[src/rtl/spi_pkg.sv]
`default_nettype none
// ============================================================================
//  Module      : spi_pkg
//  Description : Shared types for the parametrised SPI master.
//                - spi_state_t : transfer sequencer states
//                - spi_mode_t  : per-transfer mode captured at accept
//  Revision    : 1.0 - initial release
// ============================================================================
package spi_pkg;

    // IDLE  : bus parked, waiting for a start request
    // LEAD  : chip select asserted, first data bit on MOSI, one half-period
    // XFER  : 2*DATA_W half-periods of SCLK activity
    // TRAIL : SCLK back at idle level, chip select still asserted
    typedef enum logic [1:0] {
        IDLE  = 2'd0,
        LEAD  = 2'd1,
        XFER  = 2'd2,
        TRAIL = 2'd3
    } spi_state_t;

    typedef struct packed {
        logic cpol;
        logic cpha;
        logic lsb_first;
    } spi_mode_t;

    // Returns the bit that goes on the wire first for a given bit order.
    function automatic logic first_out(input logic lsb_first,
                                       input logic msb_bit,
                                       input logic lsb_bit);
        return lsb_first ? lsb_bit : msb_bit;
    endfunction

endpackage
`default_nettype wire

[src/rtl/spi_clkgen.sv]
`default_nettype none
// ============================================================================
//  Module      : spi_clkgen
//  Description : Half-period timer for the SPI master. While enabled it
//                emits a one-cycle tick every (div+1) clk cycles. The count
//                is held at zero while disabled, so every enable rising edge
//                starts a fresh half-period.
//  Ports       : clk   - system clock
//                reset - asynchronous, active-low reset
//                en    - run the timer
//                div   - half-period length minus one (latched by parent)
//                tick  - end of the current half-period
//  Revision    : 1.0 - initial release
// ============================================================================
module spi_clkgen #(
    parameter int DIV_W = 8
) (
    input  logic             clk,
    input  logic             reset,
    input  logic             en,
    input  logic [DIV_W-1:0] div,
    output logic             tick
);

    logic [DIV_W-1:0] r_cnt;
    logic             w_tick;

    // Tick is combinational so the parent acts on the very edge that closes
    // the half-period, giving an exact H-cycle spacing.
    assign w_tick = en && (r_cnt == div);
    assign tick   = w_tick;

    always_ff @(posedge clk or negedge reset) begin
        if (!reset) begin
            r_cnt <= '0;
        end else if (!en || w_tick) begin
            r_cnt <= '0;
        end else begin
            r_cnt <= r_cnt + 1'b1;
        end
    end

endmodule
`default_nettype wire

[src/rtl/spi_master_n.sv]
`default_nettype none
// ============================================================================
//  Module      : spi_master_n
//  Description : Parametrised SPI master. One word per start/done handshake,
//                runtime CPOL/CPHA, bit order and SCLK divider, one
//                active-low chip select per slave. MISO arrives already
//                muxed from the slave side.
//  Ports       : clk, reset (async, active-low)
//                start, slave_sel, cpol, cpha, lsb_first, clk_div, tx_data
//                                  - request + configuration, sampled at accept
//                rx_data           - last received word, updated with done
//                busy, done        - status / one-cycle completion pulse
//                sclk, mosi, miso  - SPI bus
//                cs_n              - active-low slave selects
//  Revision    : 1.0 - initial release
// ============================================================================
module spi_master_n
    import spi_pkg::*;
#(
    parameter int DATA_W     = 8,
    parameter int NUM_SLAVES = 4,
    parameter int DIV_W      = 8,
    parameter int SEL_W      = (NUM_SLAVES > 1) ? $clog2(NUM_SLAVES) : 1
) (
    input  logic                  clk,
    input  logic                  reset,
    input  logic                  start,
    input  logic [SEL_W-1:0]      slave_sel,
    input  logic                  cpol,
    input  logic                  cpha,
    input  logic                  lsb_first,
    input  logic [DIV_W-1:0]      clk_div,
    input  logic [DATA_W-1:0]     tx_data,
    output logic [DATA_W-1:0]     rx_data,
    output logic                  busy,
    output logic                  done,
    output logic                  sclk,
    output logic                  mosi,
    input  logic                  miso,
    output logic [NUM_SLAVES-1:0] cs_n
);

    // Edge counter must hold 0..2*DATA_W.
    localparam int                 c_CNT_W      = $clog2(2 * DATA_W + 1);
    localparam logic [c_CNT_W-1:0] c_FIRST_EDGE = c_CNT_W'(1);
    localparam logic [c_CNT_W-1:0] c_LAST_EDGE  = c_CNT_W'(2 * DATA_W);

    spi_state_t            r_state;
    spi_state_t            w_state_nxt;
    spi_mode_t             r_mode;
    logic [DIV_W-1:0]      r_div;
    logic [DATA_W-1:0]     r_tx;
    logic [DATA_W-1:0]     r_rx;
    logic [DATA_W-1:0]     r_rx_data;
    logic [c_CNT_W-1:0]    r_cnt;
    logic                  r_sclk;
    logic                  r_mosi;
    logic                  r_done;
    logic [NUM_SLAVES-1:0] r_cs_n;

    logic                  w_tick;
    logic                  w_accept;
    logic                  w_edge;
    logic                  w_finish;
    logic [c_CNT_W-1:0]    w_edge_num;
    logic                  w_leading;
    logic                  w_sample;
    logic                  w_drive;
    logic [DATA_W-1:0]     w_tx_shift;
    logic                  w_tx_next;
    logic [DATA_W-1:0]     w_rx_shift;
    logic [NUM_SLAVES-1:0] w_cs_sel;

    // ------------------------------------------------------------------
    // Half-period timer: runs for the whole LEAD/XFER/TRAIL window.
    // ------------------------------------------------------------------
    spi_clkgen #(
        .DIV_W (DIV_W)
    ) u_clkgen (
        .clk   (clk),
        .reset (reset),
        .en    (r_state != IDLE),
        .div   (r_div),
        .tick  (w_tick)
    );

    // ------------------------------------------------------------------
    // FSM state register
    // ------------------------------------------------------------------
    always_ff @(posedge clk or negedge reset) begin
        if (!reset) begin
            r_state <= IDLE;
        end else begin
            r_state <= w_state_nxt;
        end
    end

    // ------------------------------------------------------------------
    // FSM next state and per-cycle strobes
    //   w_accept : start taken in IDLE
    //   w_edge   : an SCLK edge happens on this clk edge
    //   w_finish : transfer completes on this clk edge
    // The LEAD tick produces SCLK edge 1; XFER ticks produce edges
    // 2..2*DATA_W, after which the final XFER half-period ends without a
    // toggle (SCLK is already back at idle) and TRAIL follows.
    // ------------------------------------------------------------------
    always_comb begin
        w_state_nxt = r_state;
        w_accept    = 1'b0;
        w_edge      = 1'b0;
        w_finish    = 1'b0;
        case (r_state)
            IDLE: begin
                if (start) begin
                    w_accept    = 1'b1;
                    w_state_nxt = LEAD;
                end
            end
            LEAD: begin
                if (w_tick) begin
                    w_edge      = 1'b1;
                    w_state_nxt = XFER;
                end
            end
            XFER: begin
                if (w_tick) begin
                    if (r_cnt == c_LAST_EDGE) begin
                        w_state_nxt = TRAIL;
                    end else begin
                        w_edge = 1'b1;
                    end
                end
            end
            TRAIL: begin
                if (w_tick) begin
                    w_finish    = 1'b1;
                    w_state_nxt = IDLE;
                end
            end
            default: begin
                w_state_nxt = IDLE;
            end
        endcase
    end

    // ------------------------------------------------------------------
    // Edge classification. Odd-numbered edges are leading edges.
    // CPHA=0 samples on leading, CPHA=1 on trailing; the other edge class
    // drives the next bit. The first bit is already on MOSI from LEAD, so
    // edge 1 never shifts, and the last edge never shifts either, which
    // keeps MOSI parked on the final data bit.
    // ------------------------------------------------------------------
    assign w_edge_num = r_cnt + c_FIRST_EDGE;
    assign w_leading  = w_edge_num[0];
    assign w_sample   = w_edge && (w_leading ^ r_mode.cpha);
    assign w_drive    = w_edge && !(w_leading ^ r_mode.cpha)
                        && (w_edge_num != c_FIRST_EDGE)
                        && (w_edge_num != c_LAST_EDGE);

    assign w_tx_shift = r_mode.lsb_first ? (r_tx >> 1) : (r_tx << 1);
    assign w_tx_next  = first_out(r_mode.lsb_first,
                                  w_tx_shift[DATA_W-1], w_tx_shift[0]);

    // LSB-first words fill from the top so the first bit lands in bit 0.
    assign w_rx_shift = r_mode.lsb_first ? {miso, r_rx[DATA_W-1:1]}
                                         : {r_rx[DATA_W-2:0], miso};

    // Out-of-range selects leave every chip select high (dummy clocks).
    always_comb begin
        w_cs_sel = '1;
        for (int i = 0; i < NUM_SLAVES; i++) begin
            if (slave_sel == SEL_W'(i)) begin
                w_cs_sel[i] = 1'b0;
            end
        end
    end

    // ------------------------------------------------------------------
    // Datapath
    // ------------------------------------------------------------------
    always_ff @(posedge clk or negedge reset) begin
        if (!reset) begin
            r_mode    <= '0;
            r_div     <= '0;
            r_tx      <= '0;
            r_rx      <= '0;
            r_rx_data <= '0;
            r_cnt     <= '0;
            r_sclk    <= 1'b0;
            r_mosi    <= 1'b0;
            r_done    <= 1'b0;
            r_cs_n    <= '1;
        end else begin
            r_done <= 1'b0;

            // Parked SCLK tracks the requested polarity one cycle late, so
            // it is already at the new idle level before the first edge.
            if (r_state == IDLE) begin
                r_sclk <= cpol;
            end

            if (w_accept) begin
                r_mode.cpol      <= cpol;
                r_mode.cpha      <= cpha;
                r_mode.lsb_first <= lsb_first;
                r_div            <= clk_div;
                r_tx             <= tx_data;
                r_rx             <= '0;
                r_cnt            <= '0;
                r_cs_n           <= w_cs_sel;
                r_mosi           <= first_out(lsb_first, tx_data[DATA_W-1],
                                              tx_data[0]);
            end

            if (w_edge) begin
                r_sclk <= ~r_sclk;
                r_cnt  <= w_edge_num;
            end

            if (w_sample) begin
                r_rx <= w_rx_shift;
            end

            if (w_drive) begin
                r_tx   <= w_tx_shift;
                r_mosi <= w_tx_next;
            end

            if (w_finish) begin
                r_sclk    <= r_mode.cpol;
                r_cs_n    <= '1;
                r_rx_data <= r_rx;
                r_done    <= 1'b1;
            end
        end
    end

    assign busy    = (r_state != IDLE);
    assign done    = r_done;
    assign rx_data = r_rx_data;
    assign sclk    = r_sclk;
    assign mosi    = r_mosi;
    assign cs_n    = r_cs_n;

endmodule
`default_nettype wire

[config.mk]
export PLATFORM = asap7
export DESIGN_NAME = spi_master_n
export DESIGN_NICKNAME = d
export VERILOG_FILES = /design/src/rtl/spi_pkg.sv /design/src/rtl/spi_clkgen.sv /design/src/rtl/spi_master_n.sv
export SDC_FILE = /design/constraint.sdc
export NUM_CORES = 1
export LEC_CHECK = 0
export ABC_AREA = 1
export BUFFER_PORTS_ARGS = -buffer_cell BUFx2_ASAP7_75t_R
export CAP_MARGIN = 20
export CELL_PAD_IN_SITES_DETAIL_PLACEMENT = 0
export CELL_PAD_IN_SITES_GLOBAL_PLACEMENT = 2
export CORE_AREA = 2 2 9.6 17.2
export CORNER = WC
export DETAILED_ROUTE_END_ITERATION = 7
export DIE_AREA = 0 0 11.6 19.2
export MAX_ROUTING_LAYER = M5
export PLACE_DENSITY = 0.86
export SYNTH_ARGS = -nofsm -noshare
export SYNTH_HDL_FRONTEND = slang
export SYNTH_SLANG_ARGS = --single-unit
[constraint.sdc]
# times in ps, capacitances in fF
create_clock -name clk -period 1140 [get_ports clk]
set_input_delay 114 -clock clk [delete_from_list [all_inputs] [get_ports clk]]
set_output_delay 114 -clock clk [all_outputs]
set_load 5 [all_outputs]
==> results of run 1 <==
flip-flops by register name, indices dropped and copies added, names as in the netlist:
signal,flops
u_clkgen.r_cnt,8
r_div,8
sclk,1
r_mode,3
mosi,1
r_tx,8
r_rx,8
cs_n,4
rx_data,8
r_state,2
done,1
r_cnt,5
report_power, final:
part / leakage (nW) / switching, mW / internal (mW)
sequential: 140 / 0.0000875 / 0.0328
clock: 31.5 / 0.0175 / 0.0208
combinational: 458 / 0.00305 / 0.00129
stage by stage:
step	setup slack, ps	std cells	area (um^2)	utilization	total power, mW
after floorplan	700.9	395	49.73	-	0.03609
after global placement	568.1	539	55.40	0.4971	0.03870
after detailed placement	558.5	539	55.40	0.4971	0.03870
after CTS	574.5	555	57.23	0.5134	0.07670
after global routing	549.0	555	57.23	0.5134	0.07865
final	579.2	555	57.23	0.5134	0.07610
synth_stat cells, types with 2 or more instances:
| library cell | instances | area share |
|---|---|---|
| AND2x2 | 4 | 0.0074 |
| AND2x4 | 2 | 0.0062 |
| AND3x1 | 12 | 0.022 |
| AO21x1 | 42 | 0.078 |
| AO22x1 | 2 | 0.0056 |
| AOI21x1 | 6 | 0.015 |
| AOI22x1 | 9 | 0.028 |
| BUFx2 | 8 | 0.012 |
| BUFx3 | 2 | 0.0037 |
| DFFASRHQNx1 | 57 | 0.46 |
| INVx1 | 54 | 0.050 |
| NAND2x1 | 40 | 0.074 |
| NAND2x2 | 3 | 0.0093 |
| NOR2x1 | 46 | 0.085 |
| NOR2x2 | 5 | 0.015 |
| NOR3x1 | 3 | 0.010 |
| OA21x2 | 10 | 0.022 |
| OAI21x1 | 7 | 0.017 |
| OAI22x1 | 3 | 0.0093 |
| OR3x1 | 3 | 0.0056 |
| XNOR2x1 | 4 | 0.015 |
| XOR2x2 | 10 | 0.034 |
layer usage:
| metal | global-route usage | vias to the layer above |
|---|---|---|
| M7 | - | - |
| M6 | - | 0 |
| M5 | 0.02341 | 0 |
| M4 | 0.01763 | 37 |
| M3 | 0.1172 | 106 |
| M2 | 0.09070 | 1709 |
| M1 | - | 1208 |
logic make-up after synthesis:
kind of cell,after synthesis,share of synthesized area
compound gates,79,0.1739
xor+xnor,15,0.05211
buf+inv,66,0.06907
flops,57,0.4570
other cells,1,0.0009251
simple gates,121,0.2470
final cells by class:
type	instances	area share
Multi-Input combinational cell	215	0.3908
Tap cell	110	0.05605
Clock buffer	13	0.02752
Inverter	56	0.04382
Tie cell	57	0.04357
Timing Repair Buffer	44	0.05631
Sequential cell	57	0.3776
Clock inverter	3	0.004331
worst paths after layout:
path                         startpoint         end  slack (ps)  depth (start not counted)
setup / recovery             r_state[0]        mosi         579                          7
hold / removal                    reset  rx_data[3]          29                          1
setup reg to reg             r_state[0]        mosi         579                          7
hold reg to reg               r_mode[2]        sclk          81                          1
max in group asynchronous         reset    r_cnt[2]         923                          2
min in group clk           slave_sel[0]     cs_n[3]          39                          2
critical path, cell delays in order (launching register included):
cell and delay [ps]:
DFFASRHQNx1 124, AND3x1 67, BUFx2 110, INVx1 79, OAI21x1 57, INVx4 38
NOR2x2 25, AOI21x1 20
==> metrics.md, run 1 <==
| Metric | Value |
|---|---|
| Most frequent cells in the layout | `DFFASRHQNx1, TIEHIx1, INVx1, NOR2x1, BUFx2` |
| RSZ-0062 raised after global routing | `false` |
| Clock Latency Late Sink | `90 ps` |
| Worst slew pin tran | `245.8 ps` |
| DRT M2 WL | `309 um` |
| Max Clock Freq | `1.783 GHz` |
| Initial detailed-routing violation count | `83` |
| CP Max Fanout | `29` |
| Register area | `21.61 um^2` |
| M3 Wirelength | `502 um` |
| Rows | `55` |
| Setup violators final | `0` |
| Critical path class | `reg2reg` |
| Vias per inst | `5.514` |
| Footprint of the multi-input gates | `22.37 um^2` |
| Die footprint | `222.7 um^2` |
| Final WL | `908 um` |
| Hold_ws | `29.04 ps` |
| Post-cts gate resize count | `0` |
| Htree depth | `3` |
| First-pass GRT wire length | `1.460 mm` |
| Largest net degree at the start of global routing | `37` |
| Initial core utilization | `0.4242` |
| Die height | `19.20 um` |
| Clock Path Buffers | `2` |
| Ant. Diodes | `0` |
| Synth Instances | `339` |
| Worst Clk Skew | `6.026 ps` |
| Layout area overhead | `21.03%` |
| Number of synthesized register bits | `57` |
| Yosys Warn Count | `1` |
| M4 wire length | `49 um` |
| DR top layer | `M5` |
| Total CTS buffers | `9` |
| CTS Hold Bufs | `0` |
| Placer Congestion | `0.5481` |
| Core area | `111.5 um^2` |
| CP Launch Type | `register` |
| GR Overflow Total | `0` |
| Clock tree sinks | `57` |
| Register area share after synthesis | `0.4570` |
| Status | `completed` |
| Clock Tree Root | `BUFx4` |
| Post-layout min period | `560.8 ps` |
| Synthesized area | `47.28 um^2` |
| Fin. Hold Viols | `0` |
| Primary FF master, synth | `DFFASRHQNx1` |
| Detail Route Antenna Nets | `0` |
| Die Width | `11.60 um` |
| Setup tns final | `0 ps` |
| Hold Path Class | `in2async` |
| Post-CTS setup buffers | `0` |
| WP data arrival | `619 ps` |
| Synth async-reset ratio | `1.000` |
| Share of layout cells above drive strength 1 | `0.2202` |
| Total Nets Final | `465` |
| Overall Global Routing Usage | `0.06707` |
| Average wire per cell in the routed design | `1.636 um` |
| CTS tree | `done` |
| Drt pass-1 iters | `2` |
| WP data required | `1198 ps` |
| Tcrit/Tclk final | `0.4919` |
| Reg clk slew, reported paths | `33 ps` |
| Power density over cell area | `1330 nW/um^2` |
| Total vias in the final route | `3060` |
| Crit. End Element | `register` |
| IO Count | `41` |
| Yosys cell types | `29` |
| Max-cap violation count | `0` |
| Port Buffers | `40` |
| Syn Area/Cell | `0.1395 um^2` |
| Peak supply drop | `0.4436 mV` |
| DRC errors left | `0` |
| Slew Limit Headroom | `0.2320` |
| Dpl hpwl | `706.5 um` |
| FILL cells | `632` |
| Max Slew Vio Count | `0` |
| Leak | `629.3 nW` |
| Vias in the first global route | `3049` |
No activity file was read; power rests on OpenSTA's default activity.
==> run 2: changes to the inputs <==
--- a/config.mk
+++ b/config.mk
@@ -5,17 +5,17 @@
 export SDC_FILE = /design/constraint.sdc
 export NUM_CORES = 1
 export LEC_CHECK = 0
-export ABC_AREA = 1
+export ABC_AREA = 0
 export BUFFER_PORTS_ARGS = -buffer_cell BUFx2_ASAP7_75t_R
 export CAP_MARGIN = 20
 export CELL_PAD_IN_SITES_DETAIL_PLACEMENT = 0
 export CELL_PAD_IN_SITES_GLOBAL_PLACEMENT = 2
-export CORE_AREA = 2 2 9.6 17.2
+export CORE_AREA = 2 2 10.1 18.3
 export CORNER = WC
 export DETAILED_ROUTE_END_ITERATION = 7
-export DIE_AREA = 0 0 11.6 19.2
+export DIE_AREA = 0 0 12.1 20.3
 export MAX_ROUTING_LAYER = M5
-export PLACE_DENSITY = 0.86
+export PLACE_DENSITY = 0.78
 export SYNTH_ARGS = -nofsm -noshare
 export SYNTH_HDL_FRONTEND = slang
 export SYNTH_SLANG_ARGS = --single-unit
==> constraint.sdc (replaced) <==
# times in ps, capacitances in fF
create_clock -name clk -period 450 [get_ports clk]
set_input_delay 45 -clock clk [delete_from_list [all_inputs] [get_ports clk]]
set_output_delay 45 -clock clk [all_outputs]
set_load 5 [all_outputs]
==> metrics.md, run 2 <==
| Metric | Value |
|---|---|
| Status | `completed` |
| Critical path, cell by cell | `XOR2x2 -> OR4x1 -> OR4x1 -> BUFx6f -> AO32x1 -> INVx1` |
| Clock Path Buffers | `2` |
| Bufs and invs on worst path | `2` |
| Max Slew Vio Count | `0` |
| Setup WS post-layout | `13.13 ps` |
| Synthesized area | `46.01 um^2` |
| WP data arrival | `495 ps` |
| Synth cell count leaders | `DFFASRHQNx1, INVx1, AO21x1` |
| Placed cell areas | `55.23 um^2` |
| Reg clk slew, reported paths | `29 ps` |
| Critical path class | `reg2reg` |
| Share of layout cells above drive strength 1 | `0.3462` |
| Share of the synthesized area in the top cell type | `0.4696` |
| Syn Area/Cell | `0.1425 um^2` |
| Synth Instances | `323` |
| Worst Clk Skew | `6.146 ps` |
| Pre-CTS setup slack | `10.87 ps` |
| WP data required | `508 ps` |
| Initial detailed-routing violation count | `129` |
| Final Core Density | `0.4575` |
| Most frequent cells in the layout | `BUFx2, DFFASRHQNx1, TIEHIx1, INVx1, AO21x1` |
| Initial core utilization | `0.3590` |
| Clock Latency Late Sink | `89 ps` |
| Ant. Diodes | `0` |
| Total vias in the final route | `3194` |
| FILL cells | `717` |
| Number of synthesized register bits | `57` |
| Final WL | `915 um` |
| Total Nets Final | `485` |
| Synth async-reset ratio | `1.000` |
| Slowest CP cell | `DFFASRHQNx1` |
| Clock tree sinks | `57` |
| Largest net degree at the start of global routing | `31` |
| Slowest stage delay, CP | `105 ps` |
| Die footprint | `245.6 um^2` |
| Total CTS buffers | `9` |
| Dpl hpwl | `699.5 um` |
| Die Width | `12.10 um` |
| Primary FF master, synth | `DFFASRHQNx1` |
| Commonest non-fill, non-tap cell in the layout | `BUFx2` |
| GR Overflow Total | `0` |
| Post-layout min period | `436.9 ps` |
| Leak | `692.7 nW` |
| CP Max Fanout | `17` |
| Register area share after synthesis | `0.4696` |
| Htree depth | `3` |
| IO Count | `41` |
| Core area | `128.2 um^2` |
| RSZ-0062 raised after global routing | `true` |
| Hold Path Class | `in2reg` |
| Post-cts gate resize count | `0` |
| Slew Limit Headroom | `0.5823` |
| Placer Congestion | `0.5845` |
| CTS tree | `done` |
| DRC errors left | `0` |
| Die height | `20.30 um` |
| Design area | `58.64 um^2` |
| Clock Tree Root | `BUFx4` |
| Worst slew pin tran | `133.7 ps` |
| Fin. Hold Viols | `0` |
| Drt pass-1 iters | `3` |
| Synth top area cells | `DFFASRHQNx1, AO21x1, NOR2x1, AND3x1, NAND2x1` |
| First-pass GRT wire length | `1.496 mm` |
| Register area | `21.61 um^2` |
| Vias in the first global route | `3126` |
| Layout area overhead | `27.44%` |
| Power density over cell area | `3151 nW/um^2` |
| Most numerous cell in the Yosys netlist | `DFFASRHQNx1` |
| CP Launch Type | `register` |
| Rows | `59` |
| Crit. End Element | `register` |
| Port Buffers | `40` |
| Vias per inst | `5.479` |
| Max-cap violation count | `0` |
| Setup violators final | `0` |
| Area leader, netlist | `DFFASRHQNx1` |
| Most used cell, CP | `OR4x1` |
| Detail Route Antenna Nets | `0` |
| Max Clock Freq | `2.289 GHz` |
| Tcrit/Tclk final | `0.9708` |
| Yosys Warn Count | `1` |
| Peak supply drop | `1.117 mV` |
| Footprint of the multi-input gates | `20.67 um^2` |
| Overall Global Routing Usage | `0.06123` |
| Delay-heaviest family, CP | `simple AND/OR/NAND/NOR gates` |
| Yosys cell types | `34` |
| Average wire per cell in the routed design | `1.569 um` |
[run 2: power breakdown]
group          switching, mW  internal [mW]  total [mW]
clock                 0.0409         0.0567      0.0977
combinational        0.00703        0.00461      0.0122
sequential          0.000178         0.0747      0.0750
total                 0.0481          0.136       0.185
[run 2: per-stage QoR]
stage,TNS (ps),hold slack (ps),std cells,power (mW)
6_report,0,11.27,583,0.1848
5_1_grt,-0.8260,6.932,583,0.1912
4_1_cts,0,7.282,579,0.1867
3_5_place_dp,0,74.07,547,0.08732
3_3_place_gp,0,74.76,547,0.08733
2_1_floorplan,0,2.158,379,0.08126
[run 2: worst paths after layout]
check                      cells after the start        to  slack, ps        from
max                                            6   cs_n[3]         13    r_div[4]
min                                            3  r_div[4]         11  clk_div[4]
max reg2reg                                    6   cs_n[3]         13    r_div[4]
min reg2reg                                    1      mosi         95        mosi
max in group asynchronous                      5   r_rx[7]        306       reset
min in group asynchronous                      4   r_rx[0]         24       reset
[run 2: cell type report]
cell class,instances,share of cell area
tie cells,57,0.04252
well taps,118,0.05868
flip-flops and latches,57,0.3685
clock inverters,1,0.001243
inverters,42,0.03182
clock buffers,15,0.03058
repair buffers,87,0.1141
multi-input cells,206,0.3526
[run 2: repair_timing]
action / 4_1_cts / 5_1_grt
endpoints found under the setup margin: 0 / 6
endpoints found under the hold margin: 42 / 0
hold buffers: 16 / 0
setup buffers: 0 / 4
[run 2: tightest hold or removal path, cell delays in order]
cell and delay [ps]:
BUFx2 23, BUFx2 26, AO21x1 30
[run 2: routing by layer]
metal | up-vias | track usage | wire (um) | part of all wire
M1 | 1280 | - | - | -
M5 | 0 | 0.01956 | 37 | 0.040
M7 | - | - | 0 | 0
M2 | 1768 | 0.08678 | 322 | 0.35
M6 | 0 | - | 0 | 0
M3 | 121 | 0.1062 | 507 | 0.55
M4 | 25 | 0.01424 | 48 | 0.052
[run 2: cell families (layout without fill, tap and decap cells)]
logic type / after synthesis / count (layout) / share of synthesized area
buffers and inverters: 59 / 145 / 0.08016
other: 1 / 57 / 0.0009506
and+or+nand+nor: 120 / 120 / 0.2326
AOI/OAI and AO/OA: 74 / 74 / 0.1749
xor gates and xnor gates: 12 / 12 / 0.04183
DFF: 57 / 57 / 0.4696
==> run 3: changes to the inputs <==
--- a/config.mk
+++ b/config.mk
@@ -10,10 +10,10 @@
 export CAP_MARGIN = 20
 export CELL_PAD_IN_SITES_DETAIL_PLACEMENT = 0
 export CELL_PAD_IN_SITES_GLOBAL_PLACEMENT = 2
-export CORE_AREA = 2 2 10.1 18.3
+export CORE_AREA = 1.2 1.2 9.3 17.5
 export CORNER = WC
 export DETAILED_ROUTE_END_ITERATION = 7
-export DIE_AREA = 0 0 12.1 20.3
+export DIE_AREA = 0 0 10.5 18.7
 export MAX_ROUTING_LAYER = M5
 export PLACE_DENSITY = 0.78
 export SYNTH_ARGS = -nofsm -noshare
==> metrics.md, run 3 (synthesized netlist as in run 2, its figures left out) <==
| Metric | Value |
|---|---|
| Bufs and invs on worst path | `2` |
| Drt pass-1 iters | `3` |
| Max Slew Vio Count | `0` |
| Htree depth | `3` |
| Tcrit/Tclk final | `0.9872` |
| Vias in the first global route | `3271` |
| Crit. End Element | `register` |
| Overall Global Routing Usage | `0.07685` |
| Peak supply drop | `1.014 mV` |
| Die Width | `10.50 um` |
| FILL cells | `744` |
| Total CTS buffers | `9` |
| Reg clk slew, reported paths | `29 ps` |
| Placed cell count | `547` |
| RSZ-0062 raised after global routing | `true` |
| Share of layout cells above drive strength 1 | `0.3504` |
| Placer Congestion | `0.5867` |
| Sw Ratio | `0.2589` |
| GR Layer Usage M2 | `0.1085` |
| DRC errors left | `0` |
| Ant. Diodes | `0` |
| Dpl hpwl | `679.6 um` |
| Slew Limit Headroom | `0.4581` |
| Core area | `128.2 um^2` |
| Clock Latency Late Sink | `88 ps` |
| Most frequent cells in the layout | `BUFx2, DFFASRHQNx1, TIEHIx1, INVx1, AO21x1` |
| Max-cap violation count | `0` |
| Slowest CP cell | `DFFASRHQNx1` |
| WP data arrival | `502 ps` |
| GR Util M4 | `0.01661` |
| Power density over cell area | `3119 nW/um^2` |
| Final WL | `899 um` |
| Die height | `18.70 um` |
| Port Buffers | `40` |
| RR Startpoint | `u_clkgen.r_cnt[4]` |
| Tot Pwr | `0.1839 mW` |
| Critical path, cell by cell | `XOR2x2 -> OR4x1 -> OR4x1 -> BUFx6f -> AO32x1 -> INVx1` |
| Setup violators final | `0` |
| M3 Use GR | `0.1362` |
| CP Launch Type | `register` |
| Post-route insts no fill | `586` |
| Slowest stage delay, CP | `103 ps` |
| Worst R2R Setup Slack | `6 ps` |
| Clock Tree Root | `BUFx4` |
| Busiest layer in global routing | `M3` |
| WP data required | `507 ps` |
| Average wire per cell in the routed design | `1.534 um` |
| Fin. Hold Viols | `0` |
| GR Overflow Total | `0` |
| Initial detailed-routing violation count | `50` |
| Flop pwr share | `0.408` |
| Initial core utilization | `0.3590` |
| Worst slew pin tran | `173.4 ps` |
| FF-to-FF End | `cs_n[3]` |
| Commonest non-fill, non-tap cell in the layout | `BUFx2` |
| Post-layout min period | `444.2 ps` |
| Largest net degree at the start of global routing | `36` |
| Clock tree sinks | `57` |
| Max Clock Freq | `2.251 GHz` |
| Layout area overhead | `28.11%` |
| Critical path class | `reg2reg` |
| First-pass GRT wire length | `1.486 mm` |
| Worst Clk Skew | `5.697 ps` |
| Total Nets Final | `489` |
| Hold Path Class | `in2async` |
| Rows | `59` |
| Clock Path Buffers | `2` |
| Combinational share of power | `0.065` |
| Placed cell areas | `55.29 um^2` |
| IO Count | `41` |
| Status | `completed` |
| Most used cell, CP | `OR4x1` |
| CP Max Fanout | `16` |
| Cell internal pwr | `0.1355 mW` |
| Total vias in the final route | `3181` |
| Detail Route Antenna Nets | `0` |
| Leak | `706.7 nW` |
| CTS tree | `done` |
| Delay-heaviest family, CP | `simple AND/OR/NAND/NOR gates` |
| Die footprint | `196.4 um^2` |
| Design area | `58.95 um^2` |
| FF-to-FF path depth | `6` |
| Clk pwr share | `0.528` |
| Setup tns final | `0 ps` |
| Vias per inst | `5.428` |
| Net Switching | `0.04761 mW` |
[run 3: changes by cell type in the layout (fill, tap and decap cells not counted)]
| cell | delta |
|---|---|
| BUFx2 | +3 |
| BUFx10 | +1 |
| BUFx3 | -1 |
| BUFx8 | -1 |
| BUFx6f | +1 |
[run 3: final cells by class]
type / instances / area [um^2] / area share
tie: 57 / 2.493 / 0.04230
sequential: 57 / 21.61 / 0.3666
tap: 118 / 3.441 / 0.05837
clock buffer: 14 / 1.750 / 0.02968
timing repair buffer: 91 / 7.042 / 0.1195
inverter: 42 / 1.866 / 0.03166
clock inverter: 1 / 0.07290 / 0.001237
multi-input combinational: 206 / 20.67 / 0.3507
[run 3: how the worst max path moves through the flow]
stage	start	end	slack [ps]	depth (start not counted)
after global routing	r_div[0]	r_tx[1]	-10	6
after detailed placement	r_div[2]	cs_n[3]	5	6
after CTS	u_clkgen.r_cnt[5]	cs_n[3]	4	6
final	u_clkgen.r_cnt[4]	cs_n[3]	6	6
after floorplan	u_clkgen.r_cnt[0]	r_tx[0]	0.6	6
after global placement	r_div[2]	cs_n[2]	10	6
[run 3: timing repair]
item                                    4_1_cts  5_1_grt
endpoints found under the setup margin        2        9
hold buffers                                 13        0
resized for setup                             0        0
endpoints found under the hold margin        42        0
setup buffers                                 3        8
pin swaps                                     1        1
[run 3: worst register-to-register path, delay by kind of cell (launching register included)]
family,cells,stage delay (ps)
xor gates and xnor gates,1,50
buffers and inverters,2,57
AOI/OAI and AO/OA,1,52
and+or+nand+nor,2,153
DFF,1,103
[run 3: power by group through the flow]
stage	Combinational, mW	Sequential, mW	Clock, mW
after floorplan	0.00425	0.0770	0
after global placement	0.0103	0.0770	0
after detailed placement	0.0103	0.0770	0
after CTS	0.0118	0.0750	0.0990
after global routing	0.0129	0.0749	0.103
final	0.0119	0.0750	0.0970
[run 3: through the flow]
step	util	hold slack, ps	setup WS (ps)
2_1_floorplan	-	2.158	0.6156
3_3_place_gp	0.4314	81.50	9.621
3_5_place_dp	0.4314	81.40	5.265
4_1_cts	0.4547	3.607	3.699
5_1_grt	0.4599	5.280	-9.601
6_report	0.4599	3.428	5.763
[run 3: metal layers]
metal,vias to the layer above,routed length (um)
M3,98,513
M6,0,0
M7,-,0
M5,0,31
M1,1287,-
M2,1769,310
M4,27,43
